## src/rtl/ps2_grid_cursor.sv

```systemverilog
// PS/2 key events -> cursor position on a COLS x ROWS grid, with one-cycle action pulses.
// Latency: a new key event in cycle N updates cursor and pulses at the edge that ends N.
// Backpressure: none; events are sampled every cycle and enable=0 freezes the cursor.
//
// Ports:
//   clk, rstn     clock; asynchronous active-low reset
//   key_event     level-held decoder word: [10] valid, [9] E0-extended, [8] break, [7:0] scan code
//   enable        1 accepts keys; 0 drops the held key, freezes the cursor, suppresses pulses
//   cursor_x/y    current cell, always < COLS / < ROWS
//   select_pulse  Space make; promo_pulse G make; cancel_pulse Esc make
//   moved_pulse   cursor value changed at the last edge
module ps2_grid_cursor #(
  parameter int COLS         = 8,
  parameter int ROWS         = 8,
  parameter int XW           = 3,
  parameter int YW           = 3,
  parameter int WRAP         = 1,
  parameter int REPEAT_DELAY = 50_000_000,
  parameter int REPEAT_RATE  = 10_000_000
) (
  input  logic          clk,
  input  logic          rstn,
  input  logic [10:0]   key_event,
  input  logic          enable,
  output logic [XW-1:0] cursor_x,
  output logic [YW-1:0] cursor_y,
  output logic          select_pulse,
  output logic          promo_pulse,
  output logic          cancel_pulse,
  output logic          moved_pulse
);

  // Counter holds values up to max(delay, rate) - 1.
  localparam int CNT_MAX = (REPEAT_DELAY > REPEAT_RATE) ? REPEAT_DELAY : REPEAT_RATE;
  localparam int CW      = (CNT_MAX > 1) ? $clog2(CNT_MAX) : 1;

  typedef enum logic [1:0] {IDLE, DELAY, REPEAT} state_t;

  // Direction vector bits: {up, down, left, right}.
  function automatic logic [3:0] dir_of(input logic [7:0] code, input logic ext);
    dir_of = 4'b0000;
    case (code)
      // Arrow/keypad codes work with or without the E0 prefix.
      8'h75: dir_of = 4'b1000;
      8'h72: dir_of = 4'b0100;
      8'h6B: dir_of = 4'b0010;
      8'h74: dir_of = 4'b0001;
      default: begin
        if (!ext) begin
          case (code)
            8'h1D:        dir_of = 4'b1000;  // W
            8'h1B, 8'h22: dir_of = 4'b0100;  // S, X
            8'h1C:        dir_of = 4'b0010;  // A
            8'h23:        dir_of = 4'b0001;  // D
            8'h15:        dir_of = 4'b1010;  // Q up-left
            8'h24:        dir_of = 4'b1001;  // E up-right
            8'h1A:        dir_of = 4'b0110;  // Z down-left
            8'h21:        dir_of = 4'b0101;  // C down-right
            default:      dir_of = 4'b0000;
          endcase
        end
      end
    endcase
  endfunction

  // One axis step, computed one bit wider so max+1 is representable before wrap/clamp.
  function automatic logic [XW-1:0] step_x(input logic [XW-1:0] v, input logic dec, input logic inc);
    logic [XW:0] w;
    w      = {1'b0, v};
    step_x = v;
    if (inc) begin
      w = w + (XW+1)'(1);
      if (w >= (XW+1)'(COLS)) step_x = (WRAP != 0) ? '0 : v;
      else                    step_x = w[XW-1:0];
    end else if (dec) begin
      if (w == '0) step_x = (WRAP != 0) ? XW'(COLS-1) : v;
      else begin
        w      = w - (XW+1)'(1);
        step_x = w[XW-1:0];
      end
    end
  endfunction

  function automatic logic [YW-1:0] step_y(input logic [YW-1:0] v, input logic dec, input logic inc);
    logic [YW:0] w;
    w      = {1'b0, v};
    step_y = v;
    if (inc) begin
      w = w + (YW+1)'(1);
      if (w >= (YW+1)'(ROWS)) step_y = (WRAP != 0) ? '0 : v;
      else                    step_y = w[YW-1:0];
    end else if (dec) begin
      if (w == '0) step_y = (WRAP != 0) ? YW'(ROWS-1) : v;
      else begin
        w      = w - (YW+1)'(1);
        step_y = w[YW-1:0];
      end
    end
  endfunction

  state_t        state_q;
  logic [10:0]   prev_evt_q;
  logic [7:0]    held_code_q;
  logic [3:0]    held_dir_q;
  logic [CW-1:0] cnt_q;
  logic [XW-1:0] x_q;
  logic [YW-1:0] y_q;
  logic          sel_q, promo_q, cancel_q, moved_q;

  logic          evt_new, evt_brk, evt_ext;
  logic [7:0]    evt_code;
  logic [3:0]    evt_dir, mv_dir;
  logic          dir_make, held_brk, rpt_fire;
  logic          sel_d, promo_d, cancel_d;
  logic [XW-1:0] x_d;
  logic [YW-1:0] y_d;

  always_comb begin
    // Typematic re-sends are identical words, so only a change counts as an event.
    evt_new  = key_event[10] && (key_event != prev_evt_q);
    evt_ext  = key_event[9];
    evt_brk  = key_event[8];
    evt_code = key_event[7:0];
    evt_dir  = dir_of(evt_code, evt_ext);

    // A fresh make of the key already held is not a new press; the timer keeps running.
    dir_make = enable && evt_new && !evt_brk && (evt_dir != 4'b0000) &&
               ((state_q == IDLE) || (evt_code != held_code_q));
    held_brk = enable && evt_new && evt_brk && (state_q != IDLE) && (evt_code == held_code_q);
    // An event that moves or releases wins over the timer, so one move per cycle at most.
    rpt_fire = enable && (state_q != IDLE) && (cnt_q == '0) && (REPEAT_RATE != 0) &&
               !dir_make && !held_brk;

    mv_dir = dir_make ? evt_dir : (rpt_fire ? held_dir_q : 4'b0000);
    x_d    = step_x(x_q, mv_dir[1], mv_dir[0]);
    y_d    = step_y(y_q, mv_dir[3], mv_dir[2]);

    sel_d    = enable && evt_new && !evt_brk && !evt_ext && (evt_code == 8'h29);
    promo_d  = enable && evt_new && !evt_brk && !evt_ext && (evt_code == 8'h34);
    cancel_d = enable && evt_new && !evt_brk && !evt_ext && (evt_code == 8'h76);
  end

  always_ff @(posedge clk or negedge rstn) begin
    if (!rstn) begin
      state_q     <= IDLE;
      prev_evt_q  <= '0;
      held_code_q <= '0;
      held_dir_q  <= '0;
      cnt_q       <= '0;
      x_q         <= '0;
      y_q         <= '0;
      sel_q       <= 1'b0;
      promo_q     <= 1'b0;
      cancel_q    <= 1'b0;
      moved_q     <= 1'b0;
    end else begin
      prev_evt_q <= key_event;
      x_q        <= x_d;
      y_q        <= y_d;
      moved_q    <= (x_d != x_q) || (y_d != y_q);
      sel_q      <= sel_d;
      promo_q    <= promo_d;
      cancel_q   <= cancel_d;

      if (!enable) begin
        state_q     <= IDLE;
        cnt_q       <= '0;
        held_code_q <= '0;
        held_dir_q  <= '0;
      end else if (dir_make) begin
        held_code_q <= evt_code;
        held_dir_q  <= evt_dir;
        cnt_q       <= CW'(REPEAT_DELAY - 1);
        state_q     <= DELAY;
      end else if (held_brk) begin
        state_q <= IDLE;
        cnt_q   <= '0;
      end else begin
        case (state_q)
          IDLE: ;
          DELAY: begin
            if (cnt_q != '0) cnt_q <= cnt_q - CW'(1);
            else if (REPEAT_RATE != 0) begin
              cnt_q   <= CW'(REPEAT_RATE - 1);
              state_q <= REPEAT;
            end
            // With auto-repeat disabled the counter parks at zero until release.
          end
          REPEAT: begin
            if (cnt_q != '0) cnt_q <= cnt_q - CW'(1);
            else             cnt_q <= CW'(REPEAT_RATE - 1);
          end
          default: state_q <= IDLE;
        endcase
      end
    end
  end

  assign cursor_x     = x_q;
  assign cursor_y     = y_q;
  assign select_pulse = sel_q;
  assign promo_pulse  = promo_q;
  assign cancel_pulse = cancel_q;
  assign moved_pulse  = moved_q;

endmodule

```

## config.mk

```make
export PLATFORM = ihp-sg13g2
export DESIGN_NAME = ps2_grid_cursor
export DESIGN_NICKNAME = d
export VERILOG_FILES = /design/src/rtl/ps2_grid_cursor.sv
export SDC_FILE = /design/constraint.sdc
export NUM_CORES = 1
export LEC_CHECK = 0
export BUFFER_PORTS_ARGS = -buffer_cell sg13g2_buf_2
export CORE_AREA = 20 20 179 182
export CTS_CLUSTER_SIZE = 8
export DETAILED_ROUTE_END_ITERATION = 6
export DIE_AREA = 0 0 199 202
export PLACE_DENSITY_LB_ADDON = 0.3
export SLEW_MARGIN = 20
export SYNTH_ARGS = -nofsm -noshare
export SYNTH_HDL_FRONTEND = slang
export SYNTH_SLANG_ARGS = --single-unit
```

## constraint.sdc

```tcl
create_clock -name clk -period 1.67 [get_ports clk]
set_input_delay 0.2505 -clock clk [delete_from_list [all_inputs] [get_ports clk]]
set_output_delay 0.2505 -clock clk [all_outputs]
set_load 0.01 [all_outputs]
```

-- Yosys cells after proc, flatten, opt, wreduce, memory -nomap -nowiden
Index checks and enable logic that the tools add are counted.
- word-level logic and storage cells: 105
- register bits: 61
- output and inout port bits: 10
- add/subtract/negate cells: 5
- eq/ne operators: 27
- $lt $le $gt $ge: 2
- mux-type cells: 27
- reduce and logical (&&, ||, !) cells: 33
- operators by type and width (operator ; count):
    $mux W26 ; 5
    $eq A8 B6 Y1 const B ; 6
    $eq A8 B5 Y1 const B ; 5
    $eq A8 B7 Y1 const B ; 5
    $pmux W4 S8 ; 1
    $logic_not A26 Y1 ; 1
    $reduce_bool A26 Y1 ; 1
    $sub A26 B1 Y26 const B ; 1
    $mux W3 ; 8
    $mux W4 ; 5
    $logic_and A1 B1 Y1 ; 16
    $mux W8 ; 2
    $pmux W4 S4 ; 1
    $ne A11 B11 Y1 ; 1
    $add A3 B1 Y4 const B ; 2
    $eq A8 B8 Y1 ; 1
    $ge A4 B4 Y1 const B ; 2
    $mux W2 ; 4
    $ne A4 B2 Y1 const B ; 2
    $ne A8 B8 Y1 ; 1
    $logic_not A3 Y1 ; 2
    $ne A3 B3 Y1 ; 2
    $reduce_or A2 Y1 ; 3
    $sub A3 B1 Y3 const B ; 2
    11 further kinds ; 15

-- Depth between registers and ports, before layout
Gate-level depths: netlist (run 1).
- depth in word-level cells: 17
- gate-level depth with buffers: 11
- gate-level depth less buffers: 8

-- Least setup slack after synthesis (run 1)
Ideal clock, no wire load.
- path kind: input to register
- from: input port key_event[5]
- to: register cnt_q[7]
- setup time: 0.117 ns
- arrival: 1.442 ns
- stages: 10
- buffers on the path: 2
- setup slack: 0.111 ns
- data required time: 1.553 ns
- cell sequence: buf_8 -> xnor2_1 -> nand4_1 -> nor4_2 -> or3_2 -> a21oi_2 -> or4_1 -> buf_2 -> nor3_2 -> a21o_1
- longest elaborated chain between the ends: 10
- elaborated cells on any way between the ends: 34
- classes of those cells: 17 x eq/ne; 6 x mux; 11 x reduce/logical
- RTL lines (element ; RTL line ; text):
    start, declared ; 23 ; input logic [10:0] key_event,
    $eq A8 B5 Y1 or $eq A8 B6 Y1 (tied branches) ; 50 ; case (code)
    $reduce_or A2 Y1 ; 50 ;
    $pmux W4 S8 ; 50 ;
    $mux W4 ; 49 ; if (!ext) begin
    $pmux W4 S4 ; 42 ; case (code)
    $reduce_bool A4 Y1 ; 127 ; dir_make = enable && evt_new && !evt_brk && (evt_dir != 4'b0000) &&
    $logic_and A1 B1 Y1 (2 in a row) ; 127 ;
    $mux W26 ; 170 ; end else if (dir_make) begin
    $mux W26 ; 165 ; if (!enable) begin
    end signal, assigned ; 173 ; cnt_q <= CW'(REPEAT_DELAY - 1);
    end signal, assigned ; 182 ; if (cnt_q != '0) cnt_q <= cnt_q - CW'(1);
    end signal, assigned ; 184 ; cnt_q <= CW'(REPEAT_RATE - 1);
    end, declared ; 105 ; logic [CW-1:0] cnt_q;
Several ways; a longest one is shown, not always the timed one.
A chain may end at the register's enable or synchronous reset.

-- Worst setup path after layout (run 1)
- from: register prev_evt_q[8]
- to: register y_q[2], in the netlist cursor_y[2]
- longest elaborated chain between the ends: 13
- elaborated cells on any way between the ends: 17
- classes of those cells: 1 x eq/ne; 4 x mux; 12 x reduce/logical
- RTL lines (element ; RTL line ; text):
    start, declared ; 102 ; logic [10:0] prev_evt_q;
    start signal, assigned ; 157 ; prev_evt_q <= key_event;
    $ne A11 B11 Y1 (*) ; 120 ; evt_new = key_event[10] && (key_event != prev_evt_q);
    $logic_and A1 B1 Y1 (*) ; 120 ;
    $logic_and A1 B1 Y1 (*) ; 127, 129 ;
    $logic_and A1 B1 Y1 (3 in a row) ; 127 ;
    $logic_not A1 Y1 ; 132 ; !dir_make && !held_brk;
    $logic_and A1 B1 Y1 ; 131 ; rpt_fire = enable && (state_q != IDLE) && (cnt_q == '0) && (REPEAT_RATE != 0) &&
    $logic_and A1 B1 Y1 ; 132 ;
    $mux W4 ; 134 ; mv_dir = dir_make ? evt_dir : (rpt_fire ? held_dir_q : 4'b0000);
    $mux W4 (*) ; 134 ;
    $mux W3 ; 92 ; end else if (dec) begin
    $mux W3 (*) ; 88 ; if (inc) begin
    named net y_d[2] ; 116 ; logic [YW-1:0] y_d;
    end signal, assigned ; 159 ; y_q <= y_d;
    end, declared ; 107 ; logic [YW-1:0] y_q;
The timed path passes the listed nets; every way through them passes the cells marked *.

==> results.sh, run 1 <==
export IMPL_slowest_stage="dfrbpq_1"
export IMPL_synth_area_per_cell_um2=16.56
export IMPL_worstPathRequired_ns=1.84
export IMPL_final_min_clock_period_ns=1.580
export IMPL_cts_buffers=17
export IMPL_start_kind="flip-flop"
export IMPL_fillers=1697
export IMPL_regToRegEndpoint="cursor_y[2]$_DFF_PN0_"
export IMPL_clk_path_buf_depth=2
export IMPL_hold_violations=0
export IMPL_cts_root_buf="buf_8"
export IMPL_num_vias=3158
export IMPL_rsz0062_at_grt="true"
export IMPL_clock_latency_ns=0.29
export IMPL_relSlewSlack_pct=90.30
export IMPL_drive_above_1_share_pct=15.29
export IMPL_rrSetupSlack_ns=0.09
export IMPL_power_density_nw_per_um2=614.3
export IMPL_worstHoldStart="key_event[10]"
export IMPL_antenna_found_initial=0
export IMPL_area_growth_pct=27.45
export IMPL_clock_skew_ns=0.005514
export IMPL_hold_class="input port to flip-flop"
export IMPL_clk_transition_reported_paths_ns=0.03
export IMPL_grt_pass1_wl_um=20530
export IMPL_synth_area_leaders="dfrbpq_1 48%, xnor2_1 7.5%, o21ai_1 7.5%"
export IMPL_yosysUniqueCellTypes=33
export IMPL_place_hpwl_um=9932
export IMPL_synth_warnings=1
export IMPL_period_share_pct=94.58
export IMPL_arrival_ns=1.75
export IMPL_start_util_pct=24.63
export IMPL_synth_nets=388
export IMPL_stdcell_count=510
export IMPL_coreArea_um2=25150
export IMPL_drv_fanout=1
export IMPL_path_cells="xnor2_1, nand4_1, buf_1, nor4_2, buf_1, nor4_1, buf_2, or3_1, a21oi_1, a22oi_1, xnor2_1"
export IMPL_reg2regPathDepth=11
export IMPL_ant_nets=0
export IMPL_setup_viol=0
export IMPL_tightestPinTransition_ns=0.2433
export IMPL_dieHeight_um=202
export IMPL_diodes=0
export IMPL_io_pin_count=24
export IMPL_dr_pass1_iters=4
export IMPL_hold_buffers=0
export IMPL_maxCapViolCount=0
export IMPL_syn_area_um2=6194
export IMPL_endpoint_kind="flip-flop"
export IMPL_h_tree_depth=4
export IMPL_seq_area_frac_synth_pct=48.24
export IMPL_grt_max_degree=17
export IMPL_place_inst=477
export IMPL_hold_path_endpoint="prev_evt_q[10]$_DFF_PN0_"
export IMPL_power_mw=4.849
export IMPL_die_w_um=199
export IMPL_reg2reg_from="prev_evt_q[8]$_DFF_PN0_"
export IMPL_violations="fanout limit"
export IMPL_initialDrtViolationCount=148
export IMPL_overflow=0
export IMPL_drc=0
export IMPL_worst_hold_slack_ns=0.07143
export IMPL_multiInputGateArea_um2=3001
export IMPL_syn_inst=374
export IMPL_crit_type="flip-flop to flip-flop"
export IMPL_vias_per_cell=6.192
export IMPL_cp_slowest_stage_delay_ns=0.17
export IMPL_ir_drop_uv=5057
export IMPL_fin_nets=523
export IMPL_drt_wl_total_um=12860
export IMPL_seq_area_um2=2988
export IMPL_grt_pass1_vias=3207
export IMPL_place_congestion=0.4813
export IMPL_p_leak_nw=1117
export IMPL_hold_path_cell_count=1
export IMPL_portBuffers=23
export IMPL_worst_path_max_fanout=6
export IMPL_max_freq_ghz=0.6331
export IMPL_synth_area_leader_cell="dfrbpq_1"
export IMPL_netlist_area_leader_share_pct=48.24
export IMPL_rows=42
export IMPL_status="finished, violations left"
export IMPL_die_area_um2=40200
export IMPL_cts_tree="done"
export IMPL_avgRoutedWirePerCell_um=25.22
export IMPL_slew_violations=0
export IMPL_synth_seq_cells=61
export IMPL_tap_cells=0
export IMPL_numClockSinks=61
export IMPL_grtUsageTotal_pct=4.467
metal layers:
| layer | wire (µm) | track usage, % | vias to the layer above |
|---|---|---|---|
| Metal1 | - | - | 1640 |
| Metal2 | 7114 | 11.58 | 1443 |
| Metal3 | 5392 | 6.778 | 75 |
| Metal4 | 354 | 0 | 0 |
| Metal5 | 0 | 0 | - |
flip-flops by register name, summed over array words and instances, names as in the netlist:
name and cells:
cnt_q 26, prev_evt_q 11, held_code_q 8, held_dir_q 4, cursor_x 3, cursor_y 3
state_q 2, cancel_pulse 1, moved_pulse 1, promo_pulse 1, select_pulse 1
placed cells by master, fill, tap and decap left out, types with 3 or more instances in the layout:
| cell | count |
|---|---|
| a22oi_1 | 4 |
| nor4_1 | 10 |
| or2_1 | 7 |
| and4_1 | 7 |
| or4_1 | 4 |
| buf_4 | 3 |
| nor4_2 | 3 |
| nand4_1 | 8 |
| a21oi_1 | 12 |
| a21o_1 | 7 |
| nor2_1 | 31 |
| nor3_1 | 18 |
| o21ai_1 | 51 |
| a221oi_1 | 3 |
| nand2b_2 | 3 |
| nor3_2 | 4 |
| buf_2 | 41 |
| buf_1 | 89 |
| and2_1 | 13 |
| xnor2_1 | 32 |
| buf_16 | 16 |
| nand2_1 | 10 |
| nor2b_1 | 13 |
| dfrbpq_1 | 61 |
| nand3_1 | 14 |
| xor2_1 | 6 |
| inv_1 | 13 |
| or3_1 | 6 |
| nand2b_1 | 10 |
critical path, delay by kind of cell (launching register included):
family	cells	cell delay, ns
and+or+nand+nor	4	0.53
buffers and inverters	3	0.37
xor gates and xnor gates	2	0.22
DFF	1	0.17
AOI/OAI and AO/OA	2	0.16
synth_stat cells, drive strengths merged:
library cell  count
and3              1
nor2             32
or4               4
nor3             22
xor2              6
nand2            11
nor2b            13
and2             13
dfrbpq           61
a21o              8
a22oi             4
or3               7
or2               7
nand4             8
o21ai            51
nor4             13
nand3b            2
a21oi            14
a221oi            3
inv              10
xnor2            32
nand3            14
nand2b           13
and4              7
buf              18
cell families after synthesis:
kind of cell	share of synthesized area, %
simple gates	26.10
compound gates	12.77
flops	48.24
xor+xnor	8.905
buf+inv	3.984
metrics by stage:
stage | cell area (µm²) | setup slack (ns) | util, % | TNS, ns
after floorplan | 6194 | 0.1115 | - | 0
after global placement | 6973 | -0.09996 | 27.73 | -1.398
after detailed placement | 6973 | -0.1364 | 27.73 | -2.923
after CTS | 7738 | 0.05322 | 30.77 | 0
after global routing | 7894 | -0.06270 | 31.39 | -0.3347
final | 7894 | 0.09043 | 31.39 | 0
worst max path at each step:
stage / start / end / slack, ns / cells after the start
floorplan: key_event[5] / cnt_q[7]$_DFFE_PN0P_ / 0.11 / 10
finish: prev_evt_q[8]$_DFF_PN0_ / cursor_y[2]$_DFF_PN0_ / 0.09 / 11
global placement: key_event[4] / cursor_y[2]$_DFF_PN0_ / -0.1 / 12
CTS: prev_evt_q[9]$_DFF_PN0_ / cnt_q[11]$_DFFE_PN0P_ / 0.05 / 10
global route: prev_evt_q[8]$_DFF_PN0_ / cursor_x[0]$_DFF_PN0_ / -0.06 / 10
detailed placement: key_event[3] / cursor_y[1]$_DFF_PN0_ / -0.14 / 11
where the power goes:
group          internal (mW)  total [mW]  switching [mW]
sequential              2.08        2.13          0.0433
clock                   1.44        1.97           0.533
combinational          0.326       0.755           0.428
total                   3.84        4.85            1.00
final cells by class:
cell class,count,share of cell area (%)
sequential,61,37.85
inverter,10,0.6895
timing repair buffer,134,13.74
multi-input combinational,285,38.01
clock inverter,3,0.2068
clock buffer,17,9.492
timing repair:
| item | 4_1_cts | 5_1_grt |
|---|---|---|
| gates resized for setup | 0 | 14 |
| endpoints found under the setup margin | 0 | 32 |
| setup buffers | 0 | 13 |
No activity file was read; power rests on OpenSTA's default activity.
==> inputs of run 2 (changes only) <==
--- a/config.mk
+++ b/config.mk
@@ -5,11 +5,13 @@
 export SDC_FILE = /design/constraint.sdc
 export NUM_CORES = 1
 export LEC_CHECK = 0
+export ABC_CLOCK_PERIOD_IN_PS = 1670
 export BUFFER_PORTS_ARGS = -buffer_cell sg13g2_buf_2
-export CORE_AREA = 20 20 179 182
+export CAP_MARGIN = 20
+export CORE_AREA = 20 20 139 142
 export CTS_CLUSTER_SIZE = 8
 export DETAILED_ROUTE_END_ITERATION = 6
-export DIE_AREA = 0 0 199 202
+export DIE_AREA = 0 0 159 162
 export PLACE_DENSITY_LB_ADDON = 0.3
 export SLEW_MARGIN = 20
 export SYNTH_ARGS = -nofsm -noshare
==> run 2 against run 1 <==
Clock-buffer cell count is the same. Wire length shrank 8.2%. Clock skew grew 0.00071 ns. Final area shrank 6.1%. The run still ends with fanout limit unresolved.
==> results.sh, run 2 (synthesized netlist as in run 1, its figures left out) <==
export IMPL_worst_path_max_fanout=7
export IMPL_drt_wl_total_um=11800
export IMPL_cts_buffers=17
export IMPL_regToRegEndpoint="cursor_x[2]$_DFF_PN0_"
export IMPL_crit_start="cnt_q[5]$_DFFE_PN0P_"
export IMPL_coreArea_um2=13890
export IMPL_place_congestion=0.4843
export IMPL_initialDrtViolationCount=186
export IMPL_place_inst=463
export IMPL_regMostFlops="cnt_q"
export IMPL_drc=0
export IMPL_clock_skew_ns=0.006229
export IMPL_place_worst_setup_slack_ns=-0.1348
export IMPL_crit_cells=9
export IMPL_top_regs="cnt_q (26), prev_evt_q (11), held_code_q (8)"
export IMPL_rsz0062_at_grt="true"
export IMPL_reg2regPathDepth=9
export IMPL_overflow=0
export IMPL_worst_hold_slack_ns=0.02613
export IMPL_grt_pass1_wl_um=18900
export IMPL_finalCoreUtilization_pct=53.35
export IMPL_place_hpwl_um=8981
export IMPL_crit_type="flip-flop to flip-flop"
export IMPL_hold_path_cell_count=1
export IMPL_grt_pass1_vias=3038
export IMPL_power_density_nw_per_um2=537.2
export IMPL_critical_path_top_delay_family="simple AND/OR/NAND/NOR gates"
export IMPL_final_min_clock_period_ns=1.582
export IMPL_die_w_um=159
export IMPL_highest_layer="Metal4"
export IMPL_metal3_length_um=4733
export IMPL_worstPathRequired_ns=1.89
export IMPL_drv_fanout=1
export IMPL_tightestPinTransition_ns=0.2488
export IMPL_grt_max_degree=17
export IMPL_endpoint_kind="flip-flop"
export IMPL_avgRoutedWirePerCell_um=24.24
export IMPL_h_tree_depth=4
export IMPL_start_util_pct=44.59
export IMPL_clock_latency_ns=0.34
export IMPL_ir_drop_uv=4883
export IMPL_p_leak_nw=447.5
export IMPL_relSlewSlack_pct=90.08
export IMPL_final_common_cell="buf_1"
export IMPL_tap_cells=0
export IMPL_rows=31
export IMPL_fin_ws_ns=0.08771
export IMPL_metal2_length_um=6704
export IMPL_cp_num_buf_inv=1
export IMPL_io_pin_count=24
export IMPL_fin_nets=500
export IMPL_cts_root_buf="buf_4"
export IMPL_antenna_found_initial=0
export IMPL_clk_path_buf_depth=2
export IMPL_ant_nets=0
export IMPL_crit_end="cursor_x[2]$_DFF_PN0_"
export IMPL_stdcell_count=487
export IMPL_violations="fanout limit"
export IMPL_dr_pass1_iters=4
export IMPL_finalInstanceArea_um2=7412
export IMPL_hold_violations=0
export IMPL_hold_class="input port to flip-flop"
export IMPL_cts_tree="done"
export IMPL_cp_slowest_stage_delay_ns=0.21
export IMPL_num_vias=3049
export IMPL_largest_reg_flops=26
export IMPL_slew_violations=0
export IMPL_path_cells="nor4_2, nand3_1, or3_1, nor2_1, buf_2, and4_1, a21o_1, a22oi_1, xnor2_1"
export IMPL_slowest_stage="dfrbpq_1"
export IMPL_drive_above_1_share_pct=14.58
export IMPL_route_metal4_wl_um=364
export IMPL_max_freq_ghz=0.6320
export IMPL_period_share_pct=94.75
export IMPL_diodes=0
export IMPL_arrival_ns=1.80
export IMPL_fillers=777
export IMPL_rrSetupSlack_ns=0.09
export IMPL_final_cell_mix="70 x buf_1, 61 x dfrbpq_1, 51 x o21ai_1, 34 x buf_2"
export IMPL_maxCapViolCount=0
export IMPL_status="finished, violations left"
export IMPL_start_kind="flip-flop"
export IMPL_grtUsageTotal_pct=6.426
export IMPL_clk_transition_reported_paths_ns=0.03
export IMPL_setup_viol=0
export IMPL_area_growth_pct=19.65
export IMPL_vias_per_cell=6.261
export IMPL_reg2reg_from="cnt_q[5]$_DFFE_PN0P_"
export IMPL_die_area_um2=25760
export IMPL_numClockSinks=61
export IMPL_portBuffers=23
export IMPL_dieHeight_um=162
export IMPL_placed_area_um2=6933
-- run 2: cell count changes in the layout (fill, tap and decap cells not counted), sizes merged --
cell | before | now
buf | 151 | 128
-- run 2: how the worst min path moves through the flow --
stage	from	end	slack, ns
floorplan	held_code_q[7]$_DFFE_PN0P_	held_code_q[7]$_DFFE_PN0P_	0.26
global placement	cursor_x[2]$_DFF_PN0_	cursor_x[2]$_DFF_PN0_	0.27
detailed placement	cursor_y[2]$_DFF_PN0_	cursor_y[2]$_DFF_PN0_	0.27
CTS	key_event[10]	prev_evt_q[10]$_DFF_PN0_	0.01
global route	key_event[10]	prev_evt_q[10]$_DFF_PN0_	0.003
finish	key_event[10]	prev_evt_q[10]$_DFF_PN0_	0.03
-- run 2: what timing repair did --
item	in CTS	in global routing
setup buffers	0	4
setup endpoints to repair	0	17
resized for setup	0	5
hold buffers	0	0
-- run 2: per-stage QoR --
step	TNS, ns	total power [mW]
final	0	3.982
after global routing	-0.005639	4.144
after CTS	0	3.984
after detailed placement	-1.975	2.828
after global placement	-1.077	2.816
after floorplan	0	2.580
-- run 2: worst reg2reg max path: cells and delay by family, from the launching register on --
kind / cells / stage delay [ns]
AOI/OAI and AO/OA: 2 / 0.22
xor gates and xnor gates: 1 / 0.10
buffers and inverters: 1 / 0.14
DFF: 1 / 0.21
and+or+nand+nor: 5 / 0.81
-- run 2: routing by layer --
| metal | up-vias | track usage [%] |
|---|---|---|
| Metal2 | 1382 | 17.33 |
| Metal4 | 0 | 0 |
| Metal5 | - | 0 |
| Metal3 | 67 | 9.413 |
| Metal1 | 1600 | - |
-- run 2: power by group --
part | switching [mW] | internal (mW) | total [mW]
clock network | 0.418 | 0.726 | 1.14
registers | 0.0398 | 2.08 | 2.12
logic | 0.415 | 0.304 | 0.718
-- run 2: area by class of cell --
type / instances / area [µm²] / area share [%]
clock inverter: 3 / 16.33 / 0.2203
multi-input combinational: 285 / 2997 / 40.44
timing repair buffer: 111 / 963.4 / 13.00
inverter: 10 / 54.43 / 0.7344
sequential: 61 / 2988 / 40.32
clock buffer: 17 / 391.9 / 5.288
==> inputs of run 3 (changes only) <==
--- a/config.mk
+++ b/config.mk
@@ -13,6 +13,7 @@
 export DETAILED_ROUTE_END_ITERATION = 6
 export DIE_AREA = 0 0 159 162
 export PLACE_DENSITY_LB_ADDON = 0.3
+export RECOVER_POWER = 50
 export SLEW_MARGIN = 20
 export SYNTH_ARGS = -nofsm -noshare
 export SYNTH_HDL_FRONTEND = slang
==> run 3 against run 2 <==
The run still ends with fanout limit unresolved. Worst setup slack better by 0.0015 ns. Sequential cell count unchanged. Clock skew about the same. Non-clock buffer count unchanged. Clock power about the same.
==> results.sh, run 3 (synthesized netlist as in run 1, its figures left out) <==
export IMPL_worstHoldStart="key_event[10]"
export IMPL_fin_ws_ns=0.08920
export IMPL_die_w_um=159
export IMPL_grt_max_degree=17
export IMPL_rows=31
export IMPL_arrival_ns=1.80
export IMPL_top_regs="cnt_q (26), prev_evt_q (11), held_code_q (8)"
export IMPL_status="finished, violations left"
export IMPL_p_leak_nw=447.8
export IMPL_clk_path_buf_depth=2
export IMPL_cts_buffers=17
export IMPL_initialDrtViolationCount=179
export IMPL_power_mw=3.978
export IMPL_area_growth_pct=19.30
export IMPL_coreArea_um2=13890
export IMPL_rrSetupSlack_ns=0.09
export IMPL_multiInputGateArea_um2=2997
export IMPL_metal2_length_um=6623
export IMPL_start_kind="flip-flop"
export IMPL_tightestPinTransition_ns=0.2443
export IMPL_grt_pass1_vias=3038
export IMPL_final_cell_mix="82 x buf_1, 61 x dfrbpq_1, 51 x o21ai_1, 32 x nor2_1, 32 x xnor2_1"
export IMPL_metal3_length_um=4732
export IMPL_numClockSinks=61
export IMPL_hold_violations=0
export IMPL_final_min_clock_period_ns=1.581
export IMPL_avgRoutedWirePerCell_um=24.18
export IMPL_drive_above_1_share_pct=12.11
export IMPL_relSlewSlack_pct=90.26
export IMPL_place_inst=463
export IMPL_maxCapViolCount=0
export IMPL_place_hpwl_um=8981
export IMPL_slew_violations=0
export IMPL_clk_transition_reported_paths_ns=0.03
export IMPL_stdcell_count=487
export IMPL_violations="fanout limit"
export IMPL_vias_per_cell=6.277
export IMPL_clock_latency_ns=0.34
export IMPL_max_freq_ghz=0.6326
export IMPL_power_density_nw_per_um2=538.3
export IMPL_place_congestion=0.4843
export IMPL_grtUsageTotal_pct=6.426
export IMPL_cts_tree="done"
export IMPL_place_worst_setup_slack_ns=-0.1348
export IMPL_dieHeight_um=162
export IMPL_drc=0
export IMPL_regToRegEndpoint="cursor_x[2]$_DFF_PN0_"
export IMPL_clock_skew_ns=0.006245
export IMPL_seq_area_um2=2988
export IMPL_period_share_pct=94.66
export IMPL_cts_root_buf="buf_4"
export IMPL_tap_cells=0
export IMPL_diodes=0
export IMPL_crit_type="flip-flop to flip-flop"
export IMPL_worstPathRequired_ns=1.89
export IMPL_die_area_um2=25760
export IMPL_ir_drop_uv=4884
export IMPL_io_pin_count=24
export IMPL_drt_wl_total_um=11780
export IMPL_antenna_found_initial=0
export IMPL_rsz0062_at_grt="true"
export IMPL_reg2regPathDepth=9
export IMPL_dr_pass1_iters=4
export IMPL_hold_class="input port to flip-flop"
export IMPL_overflow=0
export IMPL_portBuffers=23
export IMPL_regMostFlops="cnt_q"
export IMPL_grt_pass1_wl_um=18900
export IMPL_start_util_pct=44.59
export IMPL_worst_path_max_fanout=7
export IMPL_h_tree_depth=4
export IMPL_endpoint_kind="flip-flop"
export IMPL_ant_nets=0
export IMPL_num_vias=3057
export IMPL_fillers=782
export IMPL_reg2reg_from="cnt_q[5]$_DFFE_PN0P_"
export IMPL_final_common_cell="buf_1"
export IMPL_fin_nets=500
export IMPL_setup_viol=0
export IMPL_drv_fanout=1
export IMPL_route_metal4_wl_um=421
export IMPL_hold_path_cell_count=1
export IMPL_largest_reg_flops=26
export IMPL_hold_path_endpoint="prev_evt_q[10]$_DFF_PN0_"
-- run 3: cell count changes in the layout (fill, tap and decap cells not counted) --
cell / delta
buf_1: +12
buf_2: -12
-- run 3: worst max path at each step --
stage	start	end	slack, ns	cells after the start
2_1_floorplan	key_event[5]	cnt_q[7]$_DFFE_PN0P_	0.11	10
3_3_place_gp	key_event[3]	cursor_y[1]$_DFF_PN0_	-0.08	10
3_5_place_dp	key_event[3]	cursor_y[1]$_DFF_PN0_	-0.13	10
4_1_cts	cnt_q[2]$_DFFE_PN0P_	cursor_x[2]$_DFF_PN0_	0.04	9
5_1_grt	prev_evt_q[4]$_DFF_PN0_	cursor_x[1]$_DFF_PN0_	-0.006	8
6_report	cnt_q[5]$_DFFE_PN0P_	cursor_x[2]$_DFF_PN0_	0.09	9
-- run 3: what timing repair did --
action,4_1_cts,5_1_grt
gates resized for setup,0,5
hold buffers,0,0
endpoints found under the setup margin,0,17
setup buffers,0,4
endpoints found under the hold margin,0,0
-- run 3: final cells by class --
class	instances	share of cell area, %
multi-input cells	285	40.56
flip-flops and latches	61	40.44
repair buffers	111	12.74
clock buffers	17	5.303
inverters	10	0.7366
clock inverters	3	0.2210
-- run 3: where the power goes --
part           total [mW]  switching, mW  internal (mW)
Combinational       0.714          0.414          0.300
Clock                1.15          0.419          0.726
Sequential           2.12         0.0398           2.08
Total                3.98          0.872           3.11
-- run 3: layer usage --
metal | up-vias | share of wire (%) | global-route usage (%)
Metal1 | 1600 | - | -
Metal2 | 1388 | 56 | 17.33
Metal3 | 69 | 40 | 9.413
Metal4 | 0 | 3.6 | 0
Metal5 | - | 0 | 0
-- run 3: critical path: stages (launching register included) --
cell and delay, ns:
dfrbpq_1 0.21, nor4_2 0.18, nand3_1 0.15, or3_1 0.20
nor2_1 0.09, buf_2 0.14, and4_1 0.18, a21o_1 0.13
a22oi_1 0.09, xnor2_1 0.10
-- run 3: stage by stage --
step | TNS [ns] | hold WS (ns) | utilization, % | area, µm²
floorplan | 0 | 0.2628 | - | 6194
CTS | 0 | 0.009709 | 52.84 | 7341
global placement | -1.077 | 0.2693 | 49.90 | 6933
detailed placement | -1.975 | 0.2725 | 49.90 | 6933
global route | -0.005639 | 0.01929 | 53.19 | 7390
finish | 0 | 0.03817 | 53.19 | 7390
